`src/rtl/membrane_integrator.sv`:
```
// rtl/membrane_integrator.sv - per-timestep synaptic integration with shift leak and saturation
//
// Purpose: once per timestep, sums N_INPUTS weighted synaptic events and leaks the
// stored membrane potential by v_reg >>> LEAK_SHIFT. The result is clipped to 21-bit
// signed and presented on v_out. The downstream selector returns the value to keep on
// v_next, and that value is committed on v_ack.
//
// Ports:
//   clk, rst_n          clock (rising edge), asynchronous active-low reset
//   step_start          one-cycle pulse that begins a timestep (honoured in IDLE only)
//   syn_valid/syn_ready sample handshake; syn_spike gates syn_weight into the sum
//   syn_weight          signed weight, 9 fractional bits
//   v_out, v_valid      leaked+integrated potential, held until v_ack
//   v_next, v_ack       selector result and its commit strobe
//   busy                high outside IDLE
//   sat_flag            one-cycle pulse when the LEAK result was clipped
module membrane_integrator #(
  parameter int N_INPUTS   = 16,
  parameter int WEIGHT_W   = 12,
  parameter int LEAK_SHIFT = 4
) (
  input  logic                       clk,
  input  logic                       rst_n,
  input  logic                       step_start,
  input  logic                       syn_valid,
  output logic                       syn_ready,
  input  logic                       syn_spike,
  input  logic signed [WEIGHT_W-1:0] syn_weight,
  output logic signed [20:0]         v_out,
  output logic                       v_valid,
  input  logic signed [20:0]         v_next,
  input  logic                       v_ack,
  output logic                       busy,
  output logic                       sat_flag
);

  localparam int CNT_W = $clog2(N_INPUTS);
  localparam int ACC_W = WEIGHT_W + CNT_W + 1;
  // Two guard bits above the wider operand keep v - leak + acc from wrapping.
  localparam int RW    = ((ACC_W > 21) ? ACC_W : 21) + 2;

  localparam logic signed [RW-1:0] V_MAX = {{(RW-20){1'b0}}, {20{1'b1}}};
  localparam logic signed [RW-1:0] V_MIN = {{(RW-20){1'b1}}, {20{1'b0}}};

  typedef enum logic [1:0] {IDLE, ACCUM, LEAK, OUT} state_t;

  state_t                    state;
  logic signed [20:0]        v_reg;
  logic signed [ACC_W-1:0]   acc;
  logic [CNT_W-1:0]          cnt;

  logic                      handshake;
  logic signed [ACC_W-1:0]   w_ext;
  logic signed [20:0]        leak_amt;
  logic signed [RW-1:0]      v_ext;
  logic signed [RW-1:0]      leak_ext;
  logic signed [RW-1:0]      acc_ext;
  logic signed [RW-1:0]      r_full;
  logic                      over;
  logic                      under;
  logic signed [20:0]        r_sat;

  assign syn_ready = (state == ACCUM);
  assign busy      = (state != IDLE);
  assign handshake = syn_valid && syn_ready;

  assign w_ext    = {{(ACC_W-WEIGHT_W){syn_weight[WEIGHT_W-1]}}, syn_weight};
  // Arithmetic shift floors, so negative potentials also decay toward zero.
  assign leak_amt = v_reg >>> LEAK_SHIFT;
  assign v_ext    = {{(RW-21){v_reg[20]}}, v_reg};
  assign leak_ext = {{(RW-21){leak_amt[20]}}, leak_amt};
  assign acc_ext  = {{(RW-ACC_W){acc[ACC_W-1]}}, acc};
  assign r_full   = v_ext - leak_ext + acc_ext;

  assign over  = (r_full > V_MAX);
  assign under = (r_full < V_MIN);

  always_comb begin
    r_sat = r_full[20:0];
    if (over) begin
      r_sat = 21'h0FFFFF;
    end else if (under) begin
      r_sat = 21'h100000;
    end
  end

  always_ff @(posedge clk or negedge rst_n) begin
    if (!rst_n) begin
      state    <= IDLE;
      v_reg    <= '0;
      acc      <= '0;
      cnt      <= '0;
      v_out    <= '0;
      v_valid  <= 1'b0;
      sat_flag <= 1'b0;
    end else begin
      sat_flag <= 1'b0;
      case (state)
        IDLE: begin
          if (step_start) begin
            acc   <= '0;
            cnt   <= '0;
            state <= ACCUM;
          end
        end
        ACCUM: begin
          if (handshake) begin
            if (syn_spike) begin
              acc <= acc + w_ext;
            end
            cnt <= cnt + CNT_W'(1);
            if (cnt == CNT_W'(N_INPUTS - 1)) begin
              state <= LEAK;
            end
          end
        end
        LEAK: begin
          v_out    <= r_sat;
          v_valid  <= 1'b1;
          sat_flag <= over || under;
          state    <= OUT;
        end
        OUT: begin
          // step_start in the same cycle is deliberately dropped: we land in IDLE.
          if (v_ack) begin
            v_reg   <= v_next;
            v_valid <= 1'b0;
            state   <= IDLE;
          end
        end
        default: state <= IDLE;
      endcase
    end
  end

endmodule

```
`config.mk`:
```
export PLATFORM = ihp-sg13g2
export DESIGN_NAME = membrane_integrator
export DESIGN_NICKNAME = d
export VERILOG_FILES = /design/src/rtl/membrane_integrator.sv
export SDC_FILE = /design/constraint.sdc
export NUM_CORES = 1
export LEC_CHECK = 0
export BUFFER_PORTS_ARGS = -buffer_cell sg13g2_buf_2
export CAP_MARGIN = 20
export CORE_MARGIN = 25
export CORE_UTILIZATION = 65
export DETAILED_ROUTE_END_ITERATION = 6
export GPL_ROUTABILITY_DRIVEN = 0
export GPL_TIMING_DRIVEN = 1
export PLACE_DENSITY_LB_ADDON = 0.25
export SETUP_SLACK_MARGIN = 0.02
export SYNTH_ARGS = -nofsm -noshare
export SYNTH_HDL_FRONTEND = slang
export SYNTH_SLANG_ARGS = --single-unit
export TNS_END_PERCENT = 100
```
`constraint.sdc`:
```
create_clock -name clk -period 5.3 [get_ports clk]
set_input_delay 0.795 -clock clk [delete_from_list [all_inputs] [get_ports clk]]
set_output_delay 0.795 -clock clk [all_outputs]
set_load 0.02 [all_outputs]
```
`ihp-sg13g2_excerpts/config.mk`:
```
# Excerpt of ihp-sg13g2/config.mk
# A value set with ?= is a default, which the design's own settings replace.
export DONT_USE_CELLS += \
sg13g2_lgcp_1 \
sg13g2_sighold \
sg13g2_slgcp_1 \
sg13g2_dfrbp_2
export CORE_MARGIN ?= 17.5
export PLACE_DENSITY ?= 0.65
export MIN_ROUTING_LAYER    ?= Metal2
export MAX_ROUTING_LAYER    ?= Metal5
```
`ihp-sg13g2_excerpts/tech.lef`:
```
# Excerpt of ihp-sg13g2/lef/sg13g2_tech.lef
LAYER Metal2
  TYPE ROUTING ;
  DIRECTION VERTICAL ;
  PITCH 0.48 ;
  WIDTH 0.20 ;
END Metal2
LAYER Metal3
  TYPE ROUTING ;
  DIRECTION HORIZONTAL ;
  PITCH 0.42 ;
  WIDTH 0.20 ;
END Metal3
LAYER Metal4
  TYPE ROUTING ;
  DIRECTION VERTICAL ;
  PITCH 0.48 ;
  WIDTH 0.20 ;
END Metal4
LAYER Metal5
  TYPE ROUTING ;
  DIRECTION HORIZONTAL ;
  PITCH 0.42 ;
  WIDTH 0.20 ;
END Metal5
# Excerpt of ihp-sg13g2/lef/sg13g2_stdcell.lef
SITE CoreSite
  CLASS CORE ;
  SIZE 0.48 BY 3.78 ;
END CoreSite
```
`ihp-sg13g2_excerpts/setRC.tcl`:
```
# Excerpt of ihp-sg13g2/setRC.tcl
# kohm/um and pF/um, for estimates until the routed wires are extracted.
set_layer_rc -layer Metal2 -resistance 2.53519E-03 -capacitance 1.69121E-04
set_layer_rc -layer Metal3 -resistance 1.54329E-03 -capacitance 1.82832E-04
set_layer_rc -layer Metal4 -resistance 6.31424E-04 -capacitance 1.66454E-04
set_layer_rc -layer Metal5 -resistance 6.84051E-04 -capacitance 8.57431E-05
set_wire_rc -signal -resistance 2.07259E-03 -capacitance 1.73072E-04
set_wire_rc -clock -resistance 2.48603E-03 -capacitance 1.44812E-04
```
`ihp-sg13g2_excerpts/cells.lib`:
```
/* An excerpt, not the whole library; the values are those that the flow read. It holds, for a
   selection of cell families, the type with the most total area after synthesis of run 1. Some
   cells of the worst setup path after synthesis of run 1 are included. Some of that path's arcs
   have their delay table, with only the index points near the path's slews and loads. Of an arc's
   conditions, only those that set its delay on the path are kept. Other cells, attributes and
   tables are omitted. */
/* ihp-sg13g2/lib/sg13g2_stdcell_typ_1p20V_25C.lib */
library (sg13g2_stdcell_typ_1p20V_25C) {
  delay_model : table_lookup;
  capacitive_load_unit (1,pf);
  leakage_power_unit : "1pW";
  time_unit : "1ns";
  voltage_unit : "1V";
  input_threshold_pct_fall : 50;
  input_threshold_pct_rise : 50;
  nom_temperature : 25;
  nom_voltage : 1.2;
  output_threshold_pct_fall : 50;
  output_threshold_pct_rise : 50;
  slew_lower_threshold_pct_fall : 20;
  slew_lower_threshold_pct_rise : 20;
  slew_upper_threshold_pct_fall : 80;
  slew_upper_threshold_pct_rise : 80;
  operating_conditions (sg13g2_stdcell_typ_1p20V_25C) {
    process : 1;
    temperature : 25;
    voltage : 1.2;
  }
  lu_table_template (TIMING_DELAY_7x7ds1) {
    variable_1 : input_net_transition;
    variable_2 : total_output_net_capacitance;
  }
  cell (sg13g2_a221oi_1) {
    area : 14.5152;
    pin (Y) {
      direction : "output";
      function : "!((A1*A2)+(B1*B2)+C1)";
      timing () {
        related_pin : "B2";
        timing_sense : negative_unate;
        timing_type : combinational;
        when : "(A1 * !A2 * B1 * !C1)";
        cell_rise (TIMING_DELAY_7x7ds1) {
          index_1 ("0.0186, 0.0966");
          index_2 ("0.001, 0.0234, 0.039");
          values ( \
            "0.107336, 0.3069, 0.444153", \
            "0.136267, 0.33759, 0.475176" \
          );
        }
      }
    }
    pin (A1) {
      direction : "input";
      capacitance : 0.00296655;
    }
    pin (A2) {
      direction : "input";
      capacitance : 0.00300247;
    }
    pin (B1) {
      direction : "input";
      capacitance : 0.00292453;
    }
    pin (B2) {
      direction : "input";
      capacitance : 0.00302059;
    }
    pin (C1) {
      direction : "input";
      capacitance : 0.0028559;
    }
  }
  cell (sg13g2_and3_1) {
    area : 12.7008;
    pin (X) {
      direction : "output";
      function : "(A*B*C)";
      timing () {
        related_pin : "B";
        timing_sense : positive_unate;
        timing_type : combinational;
        cell_rise (TIMING_DELAY_7x7ds1) {
          index_1 ("0.0186, 0.0966");
          index_2 ("0.001, 0.0234");
          values ( \
            "0.0991048, 0.174572", \
            "0.129781, 0.205969" \
          );
        }
      }
    }
    pin (A) {
      direction : "input";
      capacitance : 0.00253572;
    }
    pin (B) {
      direction : "input";
      capacitance : 0.00251441;
    }
    pin (C) {
      direction : "input";
      capacitance : 0.00252248;
    }
  }
  cell (sg13g2_dfrbpq_1) {
    area : 48.9888;
    cell_leakage_power : 510.516;
    pin (Q) {
      direction : "output";
      function : "IQ";
    }
    pin (CLK) {
      direction : "input";
      capacitance : 0.00276968;
    }
    pin (D) {
      direction : "input";
      capacitance : 0.00141962;
    }
    pin (RESET_B) {
      direction : "input";
      capacitance : 0.00508666;
    }
    ff (IQ,IQN) {
      clear : "RESET_B'";
      clocked_on : "CLK";
      next_state : "D";
    }
  }
  cell (sg13g2_mux2_1) {
    area : 18.144;
    cell_leakage_power : 246.339;
    pin (X) {
      direction : "output";
      function : "(!S*A0)+(S*A1)";
      timing () {
        related_pin : "S";
        timing_sense : negative_unate;
        timing_type : combinational;
        when : "(A0 * !A1)";
        cell_rise (TIMING_DELAY_7x7ds1) {
          index_1 ("0.0186, 0.0966");
          index_2 ("0.001, 0.0234");
          values ( \
            "0.115562, 0.184804", \
            "0.148863, 0.218209" \
          );
        }
      }
    }
    pin (A0) {
      direction : "input";
      capacitance : 0.00278055;
    }
    pin (A1) {
      direction : "input";
      capacitance : 0.00288461;
    }
    pin (S) {
      direction : "input";
      capacitance : 0.00505031;
    }
  }
  cell (sg13g2_nand2_1) {
    area : 7.2576;
    cell_leakage_power : 81.2456;
    pin (Y) {
      direction : "output";
      function : "!(A*B)";
    }
    pin (A) {
      direction : "input";
      capacitance : 0.00288593;
    }
    pin (B) {
      direction : "input";
      capacitance : 0.00297812;
    }
  }
  cell (sg13g2_o21ai_1) {
    area : 9.072;
    cell_leakage_power : 126.64;
    pin (Y) {
      direction : "output";
      function : "!((A1+A2)*B1)";
      timing () {
        related_pin : "B1";
        timing_sense : negative_unate;
        timing_type : combinational;
        when : "(!A1 * A2)";
        cell_fall (TIMING_DELAY_7x7ds1) {
          index_1 ("0.0186, 0.0966, 0.174");
          index_2 ("0.001, 0.0234");
          values ( \
            "0.0305325, 0.125421", \
            "0.0513187, 0.164905", \
            "0.0623565, 0.198658" \
          );
        }
      }
    }
    pin (A1) {
      direction : "input";
      capacitance : 0.00337155;
    }
    pin (A2) {
      direction : "input";
      capacitance : 0.0033406;
    }
    pin (B1) {
      direction : "input";
      capacitance : 0.00320963;
    }
  }
  cell (sg13g2_xnor2_1) {
    area : 14.5152;
    cell_leakage_power : 194.767;
    pin (Y) {
      direction : "output";
      function : "!(A^B)";
    }
    pin (A) {
      direction : "input";
      capacitance : 0.00562179;
    }
    pin (B) {
      direction : "input";
      capacitance : 0.00508831;
    }
  }
}
```
* Word-level counts from Yosys, hierarchy flattened
Index checks and enable logic that the tools add are counted.
Word-level totals: flip-flop bits (word level) 67, output and inout port bits 25
Cells by class: add/subtract/negate cells 4, $lt $le $gt $ge 2, eq/ne operators 9, muxes and demuxes 17, reductions and logical operators 11
Operators with widths (count):
- $mux W17 | 3
- $mux W21 | 2
- $pmux W17 S2 | 1
- $add A22 B17 Y23 | 1
- $gt A23 B21 Y1 const B | 1
- $lt A23 B21 Y1 const B | 1
- $sub A21 B17 Y22 | 1
- $add A17 B12 Y17 | 1
- $mux W2 | 4
- $mux W4 | 2
- $pmux W2 S4 | 1
- $pmux W4 S2 | 1
- $reduce_and A4 Y1 | 2
- $ne A2 B1 Y1 const B | 3
- $reduce_bool A2 Y1 | 3
- $add A4 B1 Y4 const B | 1
- $eq A2 B2 Y1 const B | 2
- $eq A4 B4 Y1 const B | 1
- $ne A2 B2 Y1 const B | 2
- $reduce_and A2 Y1 | 2
- $reduce_and A3 Y1 | 1
- $eq A2 B1 Y1 const B | 1
- $logic_not A2 Y1 | 1
- $mux W1 | 2
- 3 further kinds | 3

* Depth between registers and ports, before layout
Gate-level depths: netlist of run 1.
depth in word-level cells 5, mapped depth 16

* Worst setup path after synthesis of run 1
OpenSTA, ideal clock, no wires.
kind input port to flip-flop, start input port syn_weight[0], end register acc[16], arrival 2.244 ns, slack 2.938 ns, stages on the path 12, buffers on the path 1, cells stage by stage a21oi_1 > o21ai_1 > a221oi_1 > nand3b_1 > a21oi_1 > o21ai_1 > o21ai_1 > o21ai_1 > buf_1 > and3_1 > a22oi_1 > mux2_1
Between the ends: cells in the longest elaborated chain, start to end 4
RTL lines:
- start, declared | line 28 | input logic signed [WEIGHT_W-1:0] syn_weight,
- $add A17 B12 Y17 | line 109 | acc <= acc + w_ext;
- $mux W17 | line 108 | if (syn_spike) begin
- $mux W17 | line 107 | if (handshake) begin
- $pmux W17 S2 | line 98 | case (state)
- end signal, assigned | line 109
- end, declared | line 49 | logic signed [ACC_W-1:0] acc;
Every way passes these cells. The select of a mux whose other input is x is not followed. A chain may end at the register's enable or synchronous reset.

* Worst setup path in the final report of run 1
start register acc[1], end register v_out[16]
Between the ends: cells in the longest elaborated chain, start to end 4
RTL lines:
- $add A22 B17 Y23 * | line 73 | assign r_full = v_ext - leak_ext + acc_ext;
- $lt A23 B21 Y1 | line 76 | assign under = (r_full < V_MIN);
- $mux W21 | line 82 | end else if (under) begin
- $mux W21 * | line 80 | if (over) begin
- end signal, assigned | line 118 | v_out <= r_sat;
- end, declared | line 29 | output logic signed [20:0] v_out,
Mark *: on every way between the ends. The rest lies on a longest branch, timed or not.

* Cells and area after synthesis of run 1, for the excerpt's cell types
Instances and area:
- dfrbpq_1 | count 66, total area 3233.3 um^2
- o21ai_1 | count 94, total area 852.8 um^2
- xnor2_1 | count 48, total area 696.7 um^2
- nand2_1 | count 83, total area 602.4 um^2
- mux2_1 | count 31, total area 562.5 um^2
- a221oi_1 | count 9, total area 130.6 um^2
- and3_1 | count 6, total area 76.2 um^2
- other types (23) | count 396, total area 3584.3 um^2
- total | count 733, total area 9738.7 um^2

* Cell delays on the worst setup path before layout of run 1
OpenSTA, ideal clock, no wires.
Launch: kind input port to flip-flop, arrival at the input port 0.7950 ns
Arcs:
- a21oi_1 | timing arc A2->Y, edges fall->rise, input slew 0.0000 ns, fanout 1, output load 0.0035 pF, cell delay 0.0629 ns, arrival at the output 0.8579 ns
- o21ai_1 | timing arc A2->Y, edges rise->fall, input slew 0.0547 ns, fanout 3, output load 0.0108 pF, cell delay 0.0936 ns, arrival at the output 0.9516 ns
- a221oi_1 | timing arc B2->Y, edges fall->rise, input slew 0.0832 ns, fanout 4, output load 0.0113 pF, cell delay 0.2234 ns, arrival at the output 1.1749 ns
- nand3b_1 | timing arc A_N->Y, edges rise->rise, input slew 0.2096 ns, fanout 1, output load 0.0030 pF, cell delay 0.1224 ns, arrival at the output 1.2973 ns
- a21oi_1 | timing arc A1->Y, edges rise->fall, input slew 0.0434 ns, fanout 2, output load 0.0063 pF, cell delay 0.0722 ns, arrival at the output 1.3695 ns
- o21ai_1 | timing arc A1->Y, edges fall->rise, input slew 0.0612 ns, fanout 4, output load 0.0115 pF, cell delay 0.1572 ns, arrival at the output 1.5267 ns
- o21ai_1 | timing arc B1->Y, edges rise->fall, input slew 0.1517 ns, fanout 3, output load 0.0114 pF, cell delay 0.1193 ns, arrival at the output 1.6460 ns
- o21ai_1 | timing arc A1->Y, edges fall->rise, input slew 0.0974 ns, fanout 1, output load 0.0023 pF, cell delay 0.1048 ns, arrival at the output 1.7508 ns
- buf_1 | timing arc A->X, edges rise->rise, input slew 0.0658 ns, fanout 6, output load 0.0168 pF, cell delay 0.1165 ns, arrival at the output 1.8673 ns
- and3_1 | timing arc B->X, edges rise->rise, input slew 0.0783 ns, fanout 3, output load 0.0092 pF, cell delay 0.1503 ns, arrival at the output 2.0176 ns
- a22oi_1 | timing arc A1->Y, edges rise->fall, input slew 0.0563 ns, fanout 1, output load 0.0050 pF, cell delay 0.0777 ns, arrival at the output 2.0953 ns
- mux2_1 | timing arc S->X, edges fall->rise, input slew 0.0941 ns, fanout 1, output load 0.0014 pF, cell delay 0.1491 ns, arrival at the output 2.2443 ns
End of the path: arrival 2.2443 ns, data required time 5.1819 ns, slack 2.9376 ns

==> results.json, run 1 <==
{
  "status": "finished, violations left",
  "violations": "max-fanout violations",
  "endpoint": "v_out[16]",
  "synth.area.mux_share_pct": 5.776,
  "worstPathRequired_ps": 5520,
  "clk_latency_ps": 340,
  "relSlewSlack_pct": 78.76,
  "slew_viol_final": 0,
  "grt_pass1_wl_um": 30480,
  "drt_iter0_drc": 458,
  "synthTopCellsByArea": "dfrbpq_1 33%, o21ai_1 8.8%, xnor2_1 7.2%, nand2_1 6.2%, mux2_1 5.8%",
  "grt_antenna_before_repair": 0,
  "num_antenna_cells": 0,
  "period_minus_slack_ps": 2489,
  "area_growth_pct": 8.477,
  "fin_crit_sh_pct": 46.97,
  "tightest_slew_ps": 532.5,
  "yosysUniqueCellTypes": 30,
  "grt_usage_pct": 8.771,
  "routed-wl-metal3_um": 8327,
  "max_freq_mhz": 401.7,
  "tapCellCount": 0,
  "dr.pass1.iters": 5,
  "ioPinCount": 64,
  "grt_start_max_net_pins": 17,
  "synth-simple-area-share_pct": 24.54,
  "clkSinkCount": 66,
  "metal4_length_um": 741,
  "regToRegStartpoint": "acc[1]",
  "startpoint_type": "flip-flop",
  "end_kind": "flip-flop",
  "synth_common_cells": "94 x o21ai_1, 83 x nand2_1, 66 x dfrbpq_1, 58 x nor2_1, 51 x buf_1",
  "synth_comb_area_leader": "simple AND/OR/NAND/NOR gates",
  "clockBufferDepth": 2,
  "startpoint": "acc[1]",
  "routedWlPerCell_um": 23.32,
  "die-area_mm2": 0.02973,
  "cts-htree-levels": 4,
  "setup_viol": 0,
  "vias_per_cell": 6.433,
  "vias": 5166,
  "synth_compound_area_share_pct": 19.51,
  "wl_metal2_um": 9641,
  "synth.most_common_cell": "o21ai_1",
  "rsz0062_at_grt": "false",
  "core-area_mm2": 0.01429,
  "cts_tree": "built",
  "syn_inst": 733,
  "hp-class": "reg -> reg",
  "critPathMaxFanout": 5,
  "cts_setup_buffers": 0,
  "root_buffer": "buf_4",
  "nNetsFinal": 830,
  "worst_clock_skew_ps": 4.153,
  "synthXorXnorAreaFrac_pct": 9.688,
  "holdBufCountCts": 0,
  "fp.dieW_um": 172.4,
  "start_util_pct": 68.17,
  "arrival_ps": 2710,
  "wl_um": 18730,
  "fin_setup_tns_ps": 0,
  "cts_resized": 0,
  "grt_pass1_vias": 5136,
  "drv_fanout": 1,
  "rrSetupSlack_ps": 2810,
  "r2r-end": "v_out[16]",
  "core.rowCount": 31,
  "synth_top_area_share_pct": 33.20,
  "syn_area_mm2": 0.009740,
  "cap_violations": 0,
  "drc_errors": 0,
  "final_hold_viol_count": 0,
  "cts_inserted_buffers": 17,
  "ant_nets": 0,
  "synth_area_per_cell_um2": 13.29,
  "rr_worst_depth": 11,
  "ys_warn_count": 1,
  "io_buffers": 62,
  "drive_above_1_share_pct": 10.09,
  "dp_hpwl_um": 14920,
  "path_class": "reg -> reg",
  "clk_pin_slew_ps": 30,
  "overflow": 0,
  "yosysTopAreaCell": "dfrbpq_1",
  "synth-seq-cells": 66,
  "dieHeight_um": 172.4,
  "synth_fp_nets": 772,
  "synth-main-ff-cell": "dfrbpq_1",
  "yosysSeqAreaShare_pct": 33.20
}
[worst min-delay path by stage]
stage	startpoint	cells past startpoint	endpoint	slack [ps]
6_report	v_out[12]	2	v_out[12]	280
5_1_grt	v_out[12]	2	v_out[12]	300
2_1_floorplan	cnt[3]	2	cnt[3]	310
4_1_cts	v_out[12]	2	v_out[12]	290
3_5_place_dp	v_out[12]	2	v_out[12]	280
3_3_place_gp	v_out[17]	2	v_out[17]	270
[placed cells by master, fill, tap and decap left out, drive strengths merged]
cell | netlist | routed
buf | 63 | 119
o21ai | 94 | 94
nand2 | 83 | 83
dfrbpq | 66 | 66
nor2 | 58 | 58
inv | 38 | 52
xnor2 | 48 | 48
a21oi | 45 | 45
mux2 | 31 | 31
and2 | 27 | 27
a22oi | 26 | 26
nand3 | 19 | 19
a21o | 17 | 17
nand2b | 17 | 17
xor2 | 17 | 17
nor3 | 14 | 14
nor2b | 13 | 13
or2 | 9 | 9
a221oi | 9 | 9
or3 | 9 | 9
nand4 | 9 | 9
and3 | 6 | 6
nor4 | 5 | 5
nand3b | 3 | 3
or4 | 3 | 3
and4 | 3 | 3
tielo | 1 | 1
[through the flow]
stage	utilization, %	std cells	setup WS [ps]	instance area (um^2)	hold WS [ps]
final	73.95	803	2811	10570	280.8
after global routing	73.95	803	2570	10570	300.9
after CTS	73.95	803	2853	10570	286.0
after detailed placement	70.68	772	2525	10100	275.5
after global placement	70.68	772	2664	10100	270.8
after floorplan	-	733	2938	9740	309.1
[cell families (layout without fill, tap and decap cells)]
group | Yosys count | after routing
other | 1 | 1
DFF | 66 | 66
buffers and inverters | 101 | 171
xor gates and xnor gates | 65 | 65
muxes | 31 | 31
AOI/OAI and AO/OA | 191 | 191
and+or+nand+nor | 278 | 278
[worst max-delay path: stages (launching register included)]
cell      delay, ps
dfrbpq_1        230
xnor2_1         120
xnor2_1         170
o21ai_1         250
a221oi_1        130
a221oi_1        370
a221oi_1        270
o21ai_1         180
nand3_1         210
mux2_1          180
or4_1           210
nand3_1          50
[layer usage]
metal   GRT usage [%]  up-vias  share of wire [%]
Metal4         0.1688        4                4.0
Metal1              -     2662                  -
Metal3          14.03      173                 44
Metal5              0        -              0.091
Metal2          21.76     2327                 51
[area by class of cell]
cell class / count / area [um^2]
clock buffers: 17 / 391.9
clock inverters: 14 / 76.20
fillers: 683 / 3721
inverters: 38 / 206.8
multi-input cells: 565 / 5797
flip-flops and latches: 66 / 3233
tie cells: 1 / 7.258
repair buffers: 102 / 852.8
Power of run 1 is not shown: default switching activity piles up to over one toggle a cycle in this logic, so the estimate is an artifact.
==> run 2: changes to the inputs <==
--- a/config.mk
+++ b/config.mk
@@ -8,7 +8,7 @@
 export BUFFER_PORTS_ARGS = -buffer_cell sg13g2_buf_2
 export CAP_MARGIN = 20
 export CORE_MARGIN = 25
-export CORE_UTILIZATION = 65
+export CORE_UTILIZATION = 55
 export DETAILED_ROUTE_END_ITERATION = 6
 export GPL_ROUTABILITY_DRIVEN = 0
 export GPL_TIMING_DRIVEN = 1
==> constraint.sdc (replaced) <==
create_clock -name clk -period 2.05 [get_ports clk]
set_input_delay 0.3075 -clock clk [delete_from_list [all_inputs] [get_ports clk]]
set_output_delay 0.3075 -clock clk [all_outputs]
set_load 0.02 [all_outputs]
==> run 2 against run 1 <==
  * The run ends with max-fanout violations, negative setup slack unresolved
  * Utilization decreased by 7.2 points
  * First-iteration DRC count decreased by 7.0%
  * Register-to-register slack got worse by 2900 ps
  * Cell count increased by 12%
  * Via count increased by 7.7%
  * Clock-buffer cell count unchanged
  * Die area increased by 13%
  * Flip-flop and latch count unchanged
  * Clock skew increased by 5.4 ps
  * Cell area increased by 7.6%
  * Maximum frequency increased by 15%
  * Setup slack got worse by 2900 ps
  * Critical endpoint is now v_out[12]
  * Largest cell class unchanged
==> results.json, run 2 (synthesized netlist as in run 1, its figures left out) <==
{
  "final_hold_viol_count": 0,
  "grt_antenna_before_repair": 0,
  "final_core_utilization_pct": 66.78,
  "fin_ws_ps": -120.7,
  "grt_usage_pct": 8.231,
  "setup_viol": 4,
  "end_kind": "flip-flop",
  "vias": 5564,
  "fill_cells": 857,
  "ioPinCount": 64,
  "final_common_cell": "buf_1",
  "critPathMaxFanout": 3,
  "routedWlPerCell_um": 23.13,
  "startpoint_type": "flip-flop",
  "num_antenna_cells": 0,
  "cts-htree-levels": 4,
  "worstPathRequired_ps": 2240,
  "fin_setup_tns_ps": -296.0,
  "ant_nets": 0,
  "fp.dieW_um": 183.1,
  "grt_pass1_wl_um": 32690,
  "clk_latency_ps": 340,
  "grt_pass1_vias": 5388,
  "clk_pin_slew_ps": 30,
  "dr.pass1.iters": 5,
  "tapCellCount": 0,
  "tightest_slew_ps": 401.1,
  "cts_inserted_buffers": 17,
  "status": "finished, violations left",
  "rrSetupSlack_ps": -120,
  "core-area_mm2": 0.01703,
  "core.rowCount": 34,
  "io_buffers": 62,
  "dp_hpwl_um": 16260,
  "vias_per_cell": 6.182,
  "rsz0062_at_grt": "true",
  "hp-class": "in -> reg",
  "die-area_mm2": 0.03352,
  "cts_tree": "built",
  "max_freq_mhz": 460.7,
  "clkSinkCount": 66,
  "slew_viol_final": 0,
  "drt_iter0_drc": 426,
  "violations": "max-fanout violations, negative setup slack",
  "root_buffer": "buf_4",
  "holdBufCountCts": 0,
  "fin_crit_sh_pct": 105.9,
  "arrival_ps": 2360,
  "drive_above_1_share_pct": 11.78,
  "drc_errors": 0,
  "nNetsFinal": 927,
  "grt_start_max_net_pins": 17,
  "cap_violations": 0,
  "overflow": 0,
  "wl_um": 20810,
  "layout_common_cells": "123 x buf_1, 94 x o21ai_1, 81 x nand2_1",
  "path_class": "reg -> reg",
  "dieHeight_um": 183.1,
  "period_minus_slack_ps": 2171,
  "relSlewSlack_pct": 84.01,
  "start_util_pct": 57.20,
  "area_growth_pct": 16.75,
  "clockBufferDepth": 2,
  "drv_fanout": 1,
  "worst_clock_skew_ps": 9.564
}
[run 2: cell type report]
type	instances	area, um^2	area share [%]
multi-input combinational	565	5839	51.35
sequential	66	3239	28.48
timing repair buffer	199	1611	14.17
clock buffer	17	391.9	3.447
inverter	38	206.8	1.819
clock inverter	14	76.20	0.6702
tie	1	7.258	0.06383
[run 2: path summary, 6_finish.rpt]
path,start,to,depth (start not counted)
setup / recovery,acc[1],v_out[12],15
hold / removal,v_next[14],v_reg[14],2
setup reg to reg,acc[1],v_out[12],15
hold reg to reg,v_out[13],v_out[13],2
max in group asynchronous,rst_n,v_reg[20],3
min in group asynchronous,rst_n,acc[2],1
[run 2: repair_timing]
action | in CTS | in global routing
pin swaps | 17 | 19
setup buffers | 20 | 18
gates resized for setup | 5 | 12
endpoints found under the setup margin | 7 | 20
[run 2: per-layer routing]
metal | GRT usage [%] | routed length (um) | up-vias
Metal2 | 20.76 | 10680 | 2479
Metal5 | 0 | 18 | -
Metal3 | 12.85 | 9056 | 222
Metal4 | 0.1999 | 1056 | 2
Metal1 | - | - | 2861
[run 2: critical path, stage by stage (launching register included)]
cell,delay (ps)
dfrbpq_2,190
xnor2_1,100
xnor2_1,150
o21ai_1,170
buf_2,130
a21oi_2,60
a221oi_1,150
buf_2,130
buf_1,90
buf_8,80
a22oi_1,100
o21ai_1,160
a22oi_1,120
o21ai_1,150
xnor2_1,120
o21ai_1,120
[run 2: stage by stage]
step	hold slack [ps]	setup slack, ps	cells	area (um^2)
CTS	147.8	-13.06	884	11190
finish	158.7	-120.7	900	11370
floorplan	309.1	69.72	733	9740
detailed placement	275.3	-125.9	833	10550
global route	116.3	-251.8	900	11370
global placement	271.4	34.72	833	10550
Power of run 2 is left out for the same reason.
==> run 3: changes to the inputs <==
--- a/config.mk
+++ b/config.mk
@@ -5,10 +5,12 @@
 export SDC_FILE = /design/constraint.sdc
 export NUM_CORES = 1
 export LEC_CHECK = 0
+export ABC_AREA = 1
 export BUFFER_PORTS_ARGS = -buffer_cell sg13g2_buf_2
 export CAP_MARGIN = 20
+export CORE_ASPECT_RATIO = 0.5
 export CORE_MARGIN = 25
-export CORE_UTILIZATION = 55
+export CORE_UTILIZATION = 53
 export DETAILED_ROUTE_END_ITERATION = 6
 export GPL_ROUTABILITY_DRIVEN = 0
 export GPL_TIMING_DRIVEN = 1
==> run 3 against run 2 <==
  * The flow still finishes with violations (max-fanout violations, negative setup slack)
  * Worst hold slack gained 32 ps
  * Wire length shrank 15%
  * Die area shrank 8.9%
  * First-iteration DRC count shrank 31%
  * Global-route usage shrank 0.74 points
  * Clock skew shrank 2.8 ps
  * Via count shrank 21%
  * Synthesized cell count shrank 20%
  * Utilization grew 4.6 points
  * Critical path depth grew 12
  * Maximum frequency shrank 1.4%
  * Critical endpoint is now acc[1]
  * Largest cell class unchanged
==> results.json, run 3 <==
{
  "status": "finished, violations left",
  "violations": "max-fanout violations, negative setup slack",
  "synth_top_area_share_pct": 40.57,
  "dieHeight_um": 136.7,
  "startpoint_type": "flip-flop",
  "fin_area_mm2": 0.01026,
  "num_antenna_cells": 0,
  "grt_usage_pct": 7.493,
  "ant_nets": 0,
  "worstPathRequired_ps": 2220,
  "syn_area_mm2": 0.007969,
  "clk_pin_slew_ps": 30,
  "synth.area.mux_share_pct": 1.822,
  "drt_iter0_drc": 295,
  "cts-htree-levels": 4,
  "core-area_mm2": 0.01437,
  "ys_warn_count": 1,
  "fin_ws_ps": -152.3,
  "synthXorXnorAreaFrac_pct": 12.57,
  "synth_comb_area_leader": "simple AND/OR/NAND/NOR gates",
  "synth-main-ff-cell": "dfrbpq_1",
  "synth_compound_area_share_pct": 12.54,
  "crit_buf_inv": 23,
  "io_buffers": 62,
  "synthTopCellsByArea": "dfrbpq_1 41%, xnor2_1 8.6%, nand2_1 8.1%, nor2_1 7.1%, a21oi_1 6.7%",
  "drc_errors": 0,
  "rrSetupSlack_ps": -150,
  "synth-simple-area-share_pct": 26.84,
  "fin_crit_sh_pct": 107.4,
  "end_kind": "flip-flop",
  "grt_pass1_vias": 4223,
  "slew_viol_final": 0,
  "drive_above_1_share_pct": 15.83,
  "synth.most_common_cell": "nand2_1",
  "overflow": 0,
  "fp.dieW_um": 223.4,
  "syn_inst": 590,
  "vias_per_cell": 5.540,
  "hp-class": "in -> reg",
  "synth_common_cells": "89 x nand2_1, 78 x nor2_1, 66 x dfrbpq_1, 59 x a21oi_1, 57 x inv_1",
  "holdBufCountCts": 0,
  "critPathSlowestCell": "dfrbpq_2",
  "die-area_mm2": 0.03054,
  "grt_pass1_wl_um": 26060,
  "layout_common_cells": "128 x buf_1, 78 x nand2_1, 77 x nor2_1",
  "dp_hpwl_um": 12780,
  "clk_latency_ps": 300,
  "setup_viol": 10,
  "cts_inserted_buffers": 17,
  "cp_common_cell": "buf_1",
  "wl_um": 17670,
  "worst_clock_skew_ps": 6.761,
  "routedWlPerCell_um": 22.20,
  "nNetsFinal": 823,
  "yosysSeqAreaShare_pct": 40.57,
  "final_common_cell": "buf_1",
  "fill_cells": 680,
  "final_hold_viol_count": 0,
  "yosysUniqueCellTypes": 26,
  "area_growth_pct": 28.69,
  "rsz0062_at_grt": "true",
  "tapCellCount": 0,
  "vias": 4410,
  "max_freq_mhz": 454.1,
  "critPathMaxFanout": 3,
  "synth-seq-cells": 66,
  "relSlewSlack_pct": 85.92,
  "grt_start_max_net_pins": 17,
  "tightest_slew_ps": 353.0,
  "drv_fanout": 1,
  "worst_path_largest_cell_delay_ps": 200,
  "synth_area_per_cell_um2": 13.51,
  "dpl-instance-area_mm2": 0.008843,
  "core.rowCount": 22,
  "cap_violations": 0,
  "root_buffer": "buf_8",
  "ioPinCount": 64,
  "clkSinkCount": 66,
  "start_util_pct": 55.45,
  "path_class": "reg -> reg",
  "dr.pass1.iters": 4,
  "grt_antenna_before_repair": 0,
  "clockBufferDepth": 2,
  "path_delay_family": "buffers and inverters",
  "yosysTopAreaCell": "dfrbpq_1",
  "synth_fp_nets": 629,
  "arrival_ps": 2370,
  "cts_tree": "built",
  "period_minus_slack_ps": 2202
}
[run 3: cell count changes after synthesis, sizes merged, moves of 11 or more]
cell	before	now
nor3	14	2
nand2	83	109
nand3	19	30
inv	38	57
o21ai	94	43
mux2	31	8
and2	27	7
a22oi	26	2
a21o	17	3
nor2	58	78
a21oi	45	60
buf	63	18
[run 3: metal layers]
| layer | GRT usage (%) | vias up | wire (um) |
|---|---|---|---|
| Metal5 | 0 | - | 72 |
| Metal4 | 0 | 7 | 650 |
| Metal3 | 12.46 | 109 | 7968 |
| Metal2 | 18.29 | 1963 | 8984 |
| Metal1 | - | 2331 | - |
[run 3: kinds of logic after synthesis]
group                  after synthesis
flip-flops                          66
multiplexers                         8
AO/OA/AOI/OAI                      108
buffers and inverters               75
AND/OR/NAND/NOR                    263
XOR/XNOR                            69
other                                1
[run 3: worst register-to-register path: cells and delay by family, from the launching register on]
family                    cells  stage delay (ps)
AOI/OAI and AO/OA             1               50
xor gates and xnor gates      1              120
buffers and inverters        23             1570
and+or+nand+nor               2              140
DFF                           1              200
[run 3: final cells by class]
cell class	instances	area, um^2	share of cell area [%]
sequential	66	3242	31.62
clock inverter	14	76.20	0.7431
clock buffer	17	749.3	7.307
multi-input combinational	448	4351	42.43
tie	1	7.258	0.07077
inverter	57	310.3	3.025
timing repair buffer	193	1519	14.81
[run 3: stage by stage]
stage / worst slack (ps) / hold WS (ps) / setup TNS [ps] / cells / utilization [%]
final: -152.3 / 190.4 / -631.8 / 796 / 71.36
after global routing: -357.4 / 153.3 / -2856 / 796 / 71.36
after CTS: 12.60 / 169.7 / 0 / 753 / 68.85
after detailed placement: -143.2 / 286.6 / -458.7 / 695 / 61.54
after global placement: -64.59 / 282.6 / -64.59 / 695 / 61.54
after floorplan: 63.86 / 282.7 / 0 / 590 / -
[run 3: repair_timing]
item                       in CTS  in global routing
setup buffers                  27                 57
pin swaps                       5                 12
gates resized for setup        10                 13
setup endpoints to repair       6                 17
[run 3: final timing paths]
check,end,startpoint,depth (start not counted)
worst max register to register,acc[1],acc[1],27
worst min-delay path,v_reg[16],v_next[16],3
worst min register to register,v_out[16],v_out[16],2
max in group asynchronous,v_reg[15],rst_n,3
min in group asynchronous,acc[1],rst_n,1
worst max-delay path,acc[1],acc[1],27
Power of run 3 is left out for the same reason.
